==> config.mk <==
export PLATFORM = asap7
export DESIGN_NAME = cordic_cos_core
export DESIGN_NICKNAME = d
export VERILOG_FILES = /design/src/rtl/cordic_pkg.sv /design/src/rtl/cordic_atan_rom.sv /design/src/rtl/cordic_cos_core.sv
export SDC_FILE = /design/constraint.sdc
export NUM_CORES = 1
export LEC_CHECK = 0
export BUFFER_PORTS_ARGS = -buffer_cell BUFx2_ASAP7_75t_R
export CAP_MARGIN = 10
export CORE_MARGIN = 1
export CORE_UTILIZATION = 26
export CORNER = TC
export CTS_CLUSTER_SIZE = 8
export DETAILED_ROUTE_END_ITERATION = 12
export PLACE_DENSITY = 0.5
export SLEW_MARGIN = 20
export SYNTH_ARGS = -nofsm -noshare
export SYNTH_HDL_FRONTEND = slang
export SYNTH_HIERARCHICAL = 1
export SYNTH_MINIMUM_KEEP_SIZE = 0
export SYNTH_SLANG_ARGS = --single-unit
export TNS_END_PERCENT = 1
==> constraint.sdc <==
# times in ps, capacitances in fF
create_clock -name clk -period 1190 [get_ports clk]
set_input_delay 59.5 -clock clk [delete_from_list [all_inputs] [get_ports clk]]
set_output_delay 59.5 -clock clk [all_outputs]
set_load 2 [all_outputs]
==> src/rtl/cordic_pkg.sv <==
// Shared CORDIC constants: default word format, gain pre-scale, FSM encoding
// and the arctangent table generator used by the rotation/vectoring cores.
package cordic_pkg;

    localparam int DATA_W_DEF = 32;
    localparam int FRAC_DEF   = 30;
    localparam int GUARD_DEF  = 2;

    // 1/K for an infinite-iteration CORDIC, scaled by 2^30.
    localparam logic [31:0] K_INIT = 32'h26DD3B6B;

    localparam logic [1:0] IDLE   = 2'd0;
    localparam logic [1:0] ROTATE = 2'd1;
    localparam logic [1:0] DONE   = 2'd2;

    // round(atan(2^-i) * 2^32); beyond i=10 the cubic term is below half an LSB.
    function automatic logic [63:0] atan_q32(input int i);
        case (i)
            0:       atan_q32 = 64'hC90F_DAA2;
            1:       atan_q32 = 64'h76B1_9C16;
            2:       atan_q32 = 64'h3EB6_EBF2;
            3:       atan_q32 = 64'h1FD5_BA9B;
            4:       atan_q32 = 64'h0FFA_ADDC;
            5:       atan_q32 = 64'h07FF_5556;
            6:       atan_q32 = 64'h03FF_EAAB;
            7:       atan_q32 = 64'h01FF_FD55;
            8:       atan_q32 = 64'h00FF_FFAB;
            9:       atan_q32 = 64'h007F_FFF5;
            10:      atan_q32 = 64'h003F_FFFF;
            default: atan_q32 = (i >= 0 && i < 32) ? (64'd1 << (32 - i)) : 64'd0;
        endcase
    endfunction

    // Rescale the 2^32 table to fbits fractional bits, rounding half-up.
    function automatic logic [63:0] atan_scaled(input int i, input int fbits);
        logic [63:0] t;
        t = atan_q32(i);
        if (fbits >= 32)
            return t << (fbits - 32);
        return (t + (64'd1 << (31 - fbits))) >> (32 - fbits);
    endfunction

    function automatic logic [63:0] atan_val(input int i);
        return atan_scaled(i, FRAC_DEF + GUARD_DEF);
    endfunction

endpackage

==> src/rtl/cordic_atan_rom.sv <==
// Constant arctangent lookup: entry i is round(atan(2^-i) * 2^(FRAC+GUARD)).
module cordic_atan_rom
    import cordic_pkg::*;
#(
    parameter int ITER  = 16,
    parameter int FRAC  = 30,
    parameter int GUARD = 2,
    localparam int IDX_W  = $clog2(ITER),
    localparam int ATAN_W = FRAC + GUARD + 1
) (
    input  logic [IDX_W-1:0]  idx,
    output logic [ATAN_W-1:0] atan
);

    logic [ATAN_W-1:0] tab [ITER];

    genvar gi;
    generate
        for (gi = 0; gi < ITER; gi++) begin : g_tab
            assign tab[gi] = ATAN_W'(atan_scaled(gi, FRAC + GUARD));
        end
    endgenerate

    assign atan = tab[idx];

endmodule

==> src/rtl/cordic_cos_core.sv <==
// Iterative rotation-mode CORDIC: accepts one angle, performs ITER
// micro-rotations (one per clock) and presents rounded cos/sin until taken.
module cordic_cos_core
    import cordic_pkg::*;
#(
    parameter int DATA_W = DATA_W_DEF,
    parameter int FRAC   = FRAC_DEF,
    parameter int ITER   = 16,
    parameter int GUARD  = GUARD_DEF
) (
    input  logic              clk,
    input  logic              reset,
    input  logic              in_valid,
    output logic              in_ready,
    input  logic [DATA_W-1:0] theta,
    output logic              out_valid,
    input  logic              out_ready,
    output logic [DATA_W-1:0] cos_out,
    output logic [DATA_W-1:0] sin_out,
    output logic              range_err
);

    localparam int WI     = DATA_W + GUARD + 1;
    localparam int IDX_W  = $clog2(ITER);
    localparam int ATAN_W = FRAC + GUARD + 1;

    localparam logic signed [DATA_W:0] ONE_E   = {{(DATA_W-FRAC){1'b0}}, 1'b1, {FRAC{1'b0}}};
    localparam logic signed [WI-1:0]   SAT_MAX = {{(GUARD+2){1'b0}}, {(DATA_W-1){1'b1}}};
    localparam logic signed [WI-1:0]   SAT_MIN = {{(GUARD+2){1'b1}}, {(DATA_W-1){1'b0}}};
    localparam logic signed [WI-1:0]   HALF_G  = {{(WI-GUARD){1'b0}}, 1'b1, {(GUARD-1){1'b0}}};

    logic [1:0]              state_reg;
    logic signed [WI-1:0]    x_reg, y_reg, z_reg;
    logic [IDX_W-1:0]        i_reg;
    logic [DATA_W-1:0]       cos_reg, sin_reg;
    logic                    range_err_reg;

    logic [ATAN_W-1:0]       atan_w;
    logic signed [WI-1:0]    atan_ext, x_shr, y_shr;
    logic signed [WI-1:0]    x_next, y_next, z_next;
    logic signed [DATA_W:0]  theta_ext;
    logic                    range_next;

    // Drop the guard bits with half-up rounding and clamp to the output word.
    function automatic logic [DATA_W-1:0] round_sat(input logic signed [WI-1:0] v);
        logic signed [WI-1:0] r;
        r = (v + HALF_G) >>> GUARD;
        if (r > SAT_MAX)
            return SAT_MAX[DATA_W-1:0];
        else if (r < SAT_MIN)
            return SAT_MIN[DATA_W-1:0];
        return r[DATA_W-1:0];
    endfunction

    cordic_atan_rom #(
        .ITER  (ITER),
        .FRAC  (FRAC),
        .GUARD (GUARD)
    ) u_atan_rom (
        .idx  (i_reg),
        .atan (atan_w)
    );

    always_comb begin
        atan_ext   = $signed({{(WI-ATAN_W){1'b0}}, atan_w});
        x_shr      = x_reg >>> i_reg;
        y_shr      = y_reg >>> i_reg;
        theta_ext  = $signed({theta[DATA_W-1], theta});
        range_next = (theta_ext > ONE_E) || (theta_ext < -ONE_E);
        // Rotate towards z = 0: negative residual means rotate clockwise.
        if (z_reg[WI-1]) begin
            x_next = x_reg + y_shr;
            y_next = y_reg - x_shr;
            z_next = z_reg + atan_ext;
        end else begin
            x_next = x_reg - y_shr;
            y_next = y_reg + x_shr;
            z_next = z_reg - atan_ext;
        end
    end

    always_ff @(posedge clk or posedge reset) begin
        if (reset) begin
            state_reg     <= IDLE;
            x_reg         <= '0;
            y_reg         <= '0;
            z_reg         <= '0;
            i_reg         <= '0;
            cos_reg       <= '0;
            sin_reg       <= '0;
            range_err_reg <= 1'b0;
        end else begin
            case (state_reg)
                IDLE: begin
                    if (in_valid) begin
                        x_reg         <= {1'b0, DATA_W'(K_INIT), {GUARD{1'b0}}};
                        y_reg         <= '0;
                        z_reg         <= {theta[DATA_W-1], theta, {GUARD{1'b0}}};
                        i_reg         <= '0;
                        range_err_reg <= range_next;
                        state_reg     <= ROTATE;
                    end
                end
                ROTATE: begin
                    x_reg <= x_next;
                    y_reg <= y_next;
                    z_reg <= z_next;
                    i_reg <= i_reg + 1'b1;
                    if (i_reg == IDX_W'(ITER - 1)) begin
                        cos_reg   <= round_sat(x_next);
                        sin_reg   <= round_sat(y_next);
                        state_reg <= DONE;
                    end
                end
                DONE: begin
                    if (out_ready)
                        state_reg <= IDLE;
                end
                default: state_reg <= IDLE;
            endcase
        end
    end

    assign in_ready  = (state_reg == IDLE);
    assign out_valid = (state_reg == DONE);
    assign cos_out   = cos_reg;
    assign sin_out   = sin_reg;
    assign range_err = range_err_reg;

endmodule

# Yosys cells after proc, flatten, opt, wreduce, memory -nomap -nowiden
# Memories as Yosys holds them, arrays and structs flattened.
# Cells that the tools add are included.
# classes
mux,31
reduce_logical,7
shift,2
bitwise,1
n_addsub,9
order_cmp,7
eq_ne,6
# op_table
cell,count
2-to-1 mux 35 bit,6
one-hot mux 35 bit (2 select lines),3
2-to-1 mux 32 bit,6
adder 35 x 3 -> 35 bit (second input constant),2
adder 35 bit,2
>>> shifter 35 x 4 -> 35 bit,2
subtractor 35 bit,2
> comparator 33 x 32 -> 1 bit (second input constant),2
< comparator 33 x 32 -> 1 bit (second input constant),2
2-to-1 mux 33 bit,2
adder 35 x 34 -> 35 bit,1
subtractor 35 x 34 -> 35 bit,1
> comparator 32 bit (second input constant),1
< comparator 32 x 31 -> 1 bit (second input constant),1
2-to-1 mux 1 bit,8
one-hot mux 4 bit (2 select lines),1
2-to-1 mux 2 bit,3
one-hot mux 2 bit (3 select lines),1
AND reduction 2 bit,3
greater-or-equal comparator 5 bit (second input constant),1
inverter 4 -> 5 bit,1
adder 4 x 1 -> 4 bit (second input constant),1
equality test 4 bit (second input constant),1
2-to-1 mux 4 bit,1
other kinds (8),9
# word_totals
wordCells,72
regBits,176
in_bits,36
mem_count,1
mem_bits_ro,528
# mem_list
memory,words,word_bits,rd,rd_ports_with_merged_regs,wr,line_no,source
(no name shown),16,33,1,0,0,cordic_atan_rom.sv:24,assign atan = tab[idx];

# Logic depth before layout (Yosys ltp)
# Gate-level depths: netlist (run 1).
# logic_depth
depth_word,10
ltp_mapped,39

# Cells and area by module
# Netlist (run 1), hierarchy kept.
# by_module_without_submodules
mod,cells_each,seq_area_each_um2,instances,area_per_inst_um2
cordic_cos_core,3164,66.718,1,388.834
cordic_atan_rom,94,0.000,1,9.550

# Worst setup path after synthesis (run 1)
# No wires, ideal clock.
# synth_timing
kind,register -> register
startpoint,reg i_reg[3]
endpoint,reg z_reg[32]
t_arrival_ps,1237.5
n_path_buf,8
t_required_ps,1164.1
setup_slack_ps,-73.4
synth_period_minus_slack_ps,1263.4
stages_incl_launch_ff,38
cell_sequence,DFFASRHQNx1 > INVx1 > BUFx2 > BUFx2 > BUFx2 > BUFx2 > BUFx2 > BUFx2 > BUFx3 > NAND2x1 > OA211x2 > OR5x1 > BUFx2 > OR4x1 > OR3x1 > OA21x2 > AO21x1 > XNOR2x2 > [2 not listed] > OA21x2 > AO221x1 > MAJx2 > MAJx2 > OR3x1 > OA211x2 > OA31x2 > OA211x2 > AO221x1 > MAJx2 > MAJx2 > MAJx2 > MAJx2 > INVx1 > FAx1 > OR3x1 > OA211x2 > AOI21x1
# synth_between
elab_chain_len,7
word_cells_on_any_way,8
classes_between,2 x add/sub; 4 x mux; 1 x bitwise; 1 x memory
# synth_rtl
item,line_no,source
from (decl),cordic_cos_core.sv:34,logic [IDX_W-1:0] i_reg;
from (signal assigned),cordic_cos_core.sv:108,i_reg <= i_reg + 1'b1;
inverter 4 -> 5 bit (not written as such) (*),cordic_atan_rom.sv:24,
memory (16 x 33 bit) (*),n/a,
2-to-1 mux 33 bit (not written as such) (*) (2 in series),cordic_atan_rom.sv:24,
net atan_w[4],cordic_cos_core.sv:38,logic [ATAN_W-1:0] atan_w;
subtractor 35 x 34 -> 35 bit / adder 35 x 34 -> 35 bit (equally long branches),"cordic_cos_core.sv:78, cordic_cos_core.sv:74",
2-to-1 mux 35 bit (*),cordic_cos_core.sv:71,if (z_reg[WI-1]) begin
one-hot mux 35 bit (2 select lines) (*),cordic_cos_core.sv:93,case (state_reg)
to (signal assigned),cordic_cos_core.sv:98,"z_reg <= {theta[DATA_W-1], theta, {GUARD{1'b0}}};"
to (signal assigned),cordic_cos_core.sv:107,z_reg <= z_next;
to (decl),cordic_cos_core.sv:33,"logic signed [WI-1:0] x_reg, y_reg, z_reg;"
# Mark *: on every way through the listed nets, which the timed path passes. The rest lies on a longest branch. The select of a mux whose other input is x is not followed.
# A chain may end at the register's enable or synchronous reset.

# Final worst setup path (run 1)
# layout_timing
startpoint,reg i_reg[0]
endpoint,"reg sin_reg[5], in the netlist sin_out[5]"
# layout_between
elab_chain_len,10
word_cells_on_any_way,15
classes_between,3 x add/sub; 2 x order compare; 1 x eq/ne; 1 x shift; 7 x mux; 1 x reduce/logical
# layout_rtl
item,line_no,source
>>> shifter 35 x 4 -> 35 bit,cordic_cos_core.sv:66,x_shr = x_reg >>> i_reg;
adder 35 bit / subtractor 35 bit (equally long branches),"cordic_cos_core.sv:77, cordic_cos_core.sv:73",
2-to-1 mux 35 bit,cordic_cos_core.sv:71,
adder 35 x 3 -> 35 bit,cordic_cos_core.sv:47,r = (v + HALF_G) >>> GUARD;
< comparator 33 x 32 -> 1 bit,cordic_cos_core.sv:50,else if (r < SAT_MIN)
2-to-1 mux 1 bit,cordic_cos_core.sv:50,
2-to-1 mux 1 bit,cordic_cos_core.sv:48,if (r > SAT_MAX)
2-to-1 mux 1 bit,cordic_cos_core.sv:109,if (i_reg == IDX_W'(ITER - 1)) begin
2-to-1 mux 1 bit,cordic_cos_core.sv:93,
2-to-1 mux 32 bit,cordic_cos_core.sv:52,return r[DATA_W-1:0];
to (signal assigned),cordic_cos_core.sv:111,sin_reg <= round_sat(y_next);
to (decl),cordic_cos_core.sv:35,"logic [DATA_W-1:0] cos_reg, sin_reg;"
# Several ways; a longest one is shown, not always the timed one. The select of a mux whose other input is x is not followed.

==> key figures, run 1 <==
Drt
  • Routed M3 length: 5630 µm
  • Via Count: between 30k and 40k
  • Wire length on M2: 5150 µm
  • Routed M4 length: 963 µm
  • # DRC: 0
  • Drt first pass iters: 4
  • Drt first-iter violations: 845
  • Routed Antenna Nets: 0
  • Max Used Layer: M5
  • Routed WL: about 12,000 µm
  • WL/cell: 3.14 µm
  • DR vias/cell: approximately 8.7

Critical path
  • Critical Setup Path Class: register to register
  • CP arrival: 1239 ps
  • Crit path largest cell delay: just over 90 ps
  • CP most frequent cell: AND5x2
  • Critical-path top delay cell: DFFASRHQNx1
  • Worst Setup End Kind: register
  • CP Max Fanout: 32
  • Critical Path RT: 1265 ps
  • CP startpoint kind: register

Global route
  • Vias in the first global route: 27.7k
  • Total gr overflow: 0
  • First-pass GRT wire length: 17,100 µm
  • Largest net degree at the start of global routing: 99
  • GR Util All Layers: 0.0813

Cells and area
  • Register area: 66.7 µm²
  • Ant diodes: 0
  • Share of post-route cells with drive strength above 1: 0.410
  • Nets@finish: ~3.4k
  • Fillers: 7,026
  • Multi-input gate area: 302 µm²
  • Area growth syn-to-layout: 5.60%
  • Leading cell type in the layout, fill and taps excluded: OA21x2
  • Most frequent cells in the layout: OA21x2, NAND2x1, XNOR2x2

Clocking
  • Worst-Skew Late Latency: between 90 and 100 ps
  • Clk buf depth: 2
  • Post-CTS setup buffer count: 0
  • Root buf cell: BUFx8
  • CTS tree: done
  • Clock-pin slew on the worst setup and hold paths: between 15 and 20 ps
  • Num Clock Sinks: 176
  • Number of buffers created by CTS: 17
  • # H-tree levels: 4

STA
  • Unrepaired setup endpoints after global routing: no
  • Relative max-transition margin: 0.230
  • Final Slew Violations: 0
  • Worst Max-Slew Pin Slew: ~250 ps
  • Crit path time final: ~1200 ps
  • Post-route setup TNS: 0 ps
  • Final period util: 0.978
  • Fmax: between 0.8 and 0.9 GHz
  • Fin. Hold Viols: 0
  • Worst Skew: 22.9 ps
  • # setup viols final: 0

Yosys
  • Top-area cell type share of the netlist area: 0.167
  • Synth unique cells: 60
  • Biggest area consumer among synthesized cells: DFFASRHQNx1
  • Synth Instances: 3,258
  • Area contributors post-synth: DFFASRHQNx1, XNOR2x2, OA21x2
  • Post-synthesis average cell area: 0.122 µm²
  • Yosys reg bits: 176
  • Sequential share of the synthesized area: 0.167
  • Yosys warning count: 33
  • Mapped Area: 398 µm²

Flow run
  • MaxCap Viol Count: 0

Placed design
  • Final GP Congestion: between 0.5 and 0.6
  • Port Buf Inserts: 102
  • Post-DP HPWL: 8890 µm

Floorplanning
  • Die W: between 40 and 50 µm
  • Core Rows: 144
  • Starting density of the core: 0.262
  • Die height: 41.1 µm
  • IO Pins: 103
  • Die Area: 0.00169 mm²
  • Core region area: 0.00152 mm²

Run status
  • Status: completed

Min path
  • Hold WC Path Type: input pin to register
[cells in the mapped netlist, drive strengths merged]
| library cell | n |
|---|---|
| OA22 | 10 |
| OAI22 | 17 |
| NOR3 | 24 |
| BUF | 222 |
| TIELO | 1 |
| XNOR2 | 231 |
| XOR2 | 73 |
| TIEHI | 1 |
| OA33 | 1 |
| OA21 | 280 |
| FA | 5 |
| AOI22 | 41 |
| AO32 | 53 |
| INV | 229 |
| NAND2 | 257 |
| OA31 | 33 |
| AO22 | 59 |
| AOI21 | 55 |
| AO222 | 3 |
| OAI21 | 94 |
| DFFASRHQN | 176 |
| AO221 | 52 |
| AOI211 | 16 |
| AND5 | 22 |
| AO211 | 20 |
| OA211 | 135 |
| AND2 | 146 |
| OA221 | 1 |
| AO31 | 16 |
| AND3 | 129 |
| OR4 | 78 |
| AOI221 | 4 |
| OR2 | 94 |
| MAJ | 121 |
| OR5 | 29 |
| AO21 | 203 |
| NAND3 | 29 |
| OR3 | 179 |
| OA222 | 2 |
| AND4 | 49 |
| NOR2 | 66 |
| AO33 | 2 |
[layer usage]
metal,vias to the layer above,global-route usage
M7,-,0
M6,0,0
M3,1622,0.157
M4,95,0.0214
M1,12000,-
M5,0,0.0104
M2,19100,0.206
[per-stage QoR]
stage                util  instances  worst slack (ps)  hold WS [ps]  instance area (µm²)
finish              0.277       3778              26.1          7.80                  421
global route        0.277       3778             0.920       0.00352                  421
CTS                 0.276       3761              12.7         0.362                  419
detailed placement  0.270       3723              19.4          57.5                  410
global placement    0.270       3723              25.1          57.2                  410
floorplan               -       3433              1.51          55.2                  406
[path summary, 6_finish.rpt]
path                       cells past startpoint     endpoint      start  slack, ps
max in group asynchronous                      6    x_reg[17]      reset        977
setup / recovery                              28   sin_out[5]   i_reg[0]         26
setup reg to reg                              28   sin_out[5]   i_reg[0]         26
hold reg to reg                                1    z_reg[33]  z_reg[33]         58
min in group asynchronous                      4  cos_out[30]      reset         20
hold / removal                                 3    z_reg[34]  theta[31]          8
[cell families (layout without fill, tap and decap cells)]
logic type / count (synthesis) / in the layout / synth area share
adders and majority gates: 126 / 126 / 0.0424
xor gates and xnor gates: 304 / 304 / 0.122
other: 2 / 177 / 0.000220
DFF: 176 / 176 / 0.167
and+or+nand+nor: 1102 / 1102 / 0.264
buffers and inverters: 451 / 435 / 0.0731
AOI/OAI and AO/OA: 1097 / 1097 / 0.331
[layout make-up]
class / instances / share of cell area
Clock buffer: 18 / 0.0128
Clock inverter: 14 / 0.00780
Inverter: 229 / 0.0243
Multi-Input combinational cell: 2629 / 0.719
Sequential cell: 176 / 0.159
Tap cell: 361 / 0.0250
Tie cell: 177 / 0.0184
Timing Repair Buffer: 174 / 0.0341
[critical path: cells and delay by family, from the launching register on]
kind                       cells  cell delay, ps
and+or+nand+nor               11             439
AOI/OAI and AO/OA              8             269
buffers and inverters          4             132
xor gates and xnor gates       3             109
DFF                            1              93
adders and majority gates      2              74
[what timing repair did]
item,4_1_cts,5_1_grt
hold buffers,6,16
hold endpoints to repair,7,17
setup endpoints to repair,0,25
gates resized for setup,0,1
Power of run 1 is not shown: default switching activity piles up to over one toggle a cycle in this logic, so the estimate is an artifact.
==> inputs of run 2 (changes only) <==
--- a/config.mk
+++ b/config.mk
@@ -12,7 +12,7 @@
 export CORNER = TC
 export CTS_CLUSTER_SIZE = 8
 export DETAILED_ROUTE_END_ITERATION = 12
-export PLACE_DENSITY = 0.5
+export PLACE_DENSITY = 0.48
 export SLEW_MARGIN = 20
 export SYNTH_ARGS = -nofsm -noshare
 export SYNTH_HDL_FRONTEND = slang
==> constraint.sdc (replaced) <==
# times in ps, capacitances in fF
create_clock -name clk -period 1460 [get_ports clk]
set_input_delay 73 -clock clk [delete_from_list [all_inputs] [get_ports clk]]
set_output_delay 73 -clock clk [all_outputs]
set_load 2 [all_outputs]
==> run 2 against run 1 <==
Global-route usage decreased by 0.12 points. Flip-flop and latch count is the same. Via count fell by 0.52%. Register-to-register slack improved by 120 ps. Critical path type unchanged. Critical endpoint is now cos_out[8]. Largest cell class unchanged. Highest routed layer unchanged.
==> key figures, run 2 (same netlist as run 1, synthesis figures left out) <==
Run status
  • Status: completed

Drt
  • DR vias/cell: 8.73
  • Drt first-iter violations: 843
  • Routed M4 length: 871 µm
  • Drt first pass iters: 6
  • Via Count: 32.6k
  • Wire length on M2: about 5000 µm
  • Routed Antenna Nets: 0
  • Routed WL: 11,700 µm
  • # DRC: 0
  • WL/cell: 3.12 µm
  • Routed M3 length: roughly 5500 µm

Clocking
  • # H-tree levels: 4
  • Worst-Skew Late Latency: 92 ps
  • Clock-pin slew on the worst setup and hold paths: between 15 and 20 ps
  • Number of buffers created by CTS: 17
  • Clk buf depth: 2
  • Root buf cell: BUFx8
  • CTS tree: done
  • Num Clock Sinks: 176

Critical path
  • CP arrival: 1391 ps
  • Worst Setup End Kind: register
  • CP startpoint kind: register
  • Critical Setup Path Class: register to register
  • CP Max Fanout: roughly 160
  • Critical Path RT: 1539 ps

Cells and area
  • Register area: 66.7 µm²
  • Most frequent cells in the layout: OA21x2, NAND2x1, XNOR2x2
  • Final core utilization: 0.274
  • Area growth syn-to-layout: 4.63%
  • Multi-input gate area: ~300 µm²
  • Post-route insts no fill: approximately 3.7k
  • Leading cell type in the layout, fill and taps excluded: OA21x2
  • Share of post-route cells with drive strength above 1: 0.403
  • Fillers: 7,099
  • Nets@finish: 3,405
  • Ant diodes: 0

STA
  • Fin. Hold Viols: 0
  • # setup viols final: 0
  • Final Slew Violations: 0
  • Post-route setup TNS: 0 ps
  • Worst Max-Slew Pin Slew: 293 ps
  • Hold_ws: 10.5 ps
  • Worst Skew: 9.82 ps
  • Relative max-transition margin: 0.0845
  • Crit path time final: about 1300 ps
  • Fmax: 0.762 GHz
  • Final period util: 0.899
  • Unrepaired setup endpoints after global routing: no

Global route
  • Total gr overflow: 0
  • Vias in the first global route: 27.6k
  • First-pass GRT wire length: 16,900 µm
  • Largest net degree at the start of global routing: 160
  • GR Util All Layers: 0.0800

Min path
  • Hold WC Path Type: input pin to register

Floorplanning
  • IO Pins: 103
  • Core Rows: 144
  • Starting density of the core: 0.262
  • Die height: 41.1 µm
  • Die Area: 0.00169 mm²
  • Die W: 41.1 µm
  • Core region area: 0.00152 mm²

Placed design
  • Final GP Congestion: 0.594
  • Post-DP HPWL: 8800 µm
  • Port Buf Inserts: 102
  • Placed insts: around 3.7k

Flow run
  • MaxCap Viol Count: 0
[run 2: cell types whose count changed in the layout (fill, tap and decap cells not counted), sizes merged]
cell / previous run / this run
CKINVDC: 8 / 7
BUF: 192 / 152
INV: 235 / 236
[run 2: critical path, stage by stage (launching register included)]
cell and delay [ps]:
DFFASRHQNx1 125, BUFx10 65, NAND2x1 59, OA21x2 36, AO22x1 38, OA21x2 32, OR4x1 83, OR3x1 112
NOR2x1 61, OR3x1 49, AND5x1 32, OR3x1 38, XNOR2x2 39, AND5x1 53, AND5x1 56, AND3x4 39
NAND3x2 20, NOR3x2 26, AND4x1 43, AND2x2 28, XOR2x2 59, AO21x1 37, OA211x2 35, AO21x2 26
[run 2: area by class of cell]
cell class | count | share of cell area
Tap cell | 361 | 0.0253
Multi-Input combinational cell | 2629 | 0.726
Clock buffer | 18 | 0.0132
Inverter | 229 | 0.0245
Sequential cell | 176 | 0.160
Clock inverter | 14 | 0.00742
Tie cell | 177 | 0.0186
Timing Repair Buffer | 134 | 0.0253
[run 2: per-layer routing]
layer,global-route usage,vias up,share of wire
M1,-,11900,-
M2,0.202,19000,0.44
M3,0.156,1623,0.47
M4,0.0185,125,0.075
M5,0.0120,0,0.014
M6,0,0,0
M7,0,-,0
[run 2: final timing paths]
kind,start,endpoint,slack (ps),depth (start not counted)
worst max-delay path,i_reg[1],cos_out[8],148,23
worst min-delay path,theta[26],z_reg[28],10,3
worst max register to register,i_reg[1],cos_out[8],148,23
worst min register to register,z_reg[32],z_reg[32],59,1
max in group asynchronous,reset,sin_out[0],1284,4
min in group asynchronous,reset,cos_out[30],29,3
[run 2: repair_timing]
item / CTS / global route
hold buffers: 2 / 0
setup buffers: 0 / 0
endpoints found under the setup margin: 0 / 0
gates resized for setup: 0 / 0
hold endpoints to repair: 2 / 0
[run 2: per-stage QoR]
| step | setup slack [ps] | area [µm²] |
|---|---|---|
| after global routing | 123 | 417 |
| final | 148 | 417 |
| after floorplan | 197 | 406 |
| after detailed placement | 182 | 408 |
| after global placement | 186 | 408 |
| after CTS | 175 | 417 |
Power of run 2 is left out for the same reason.
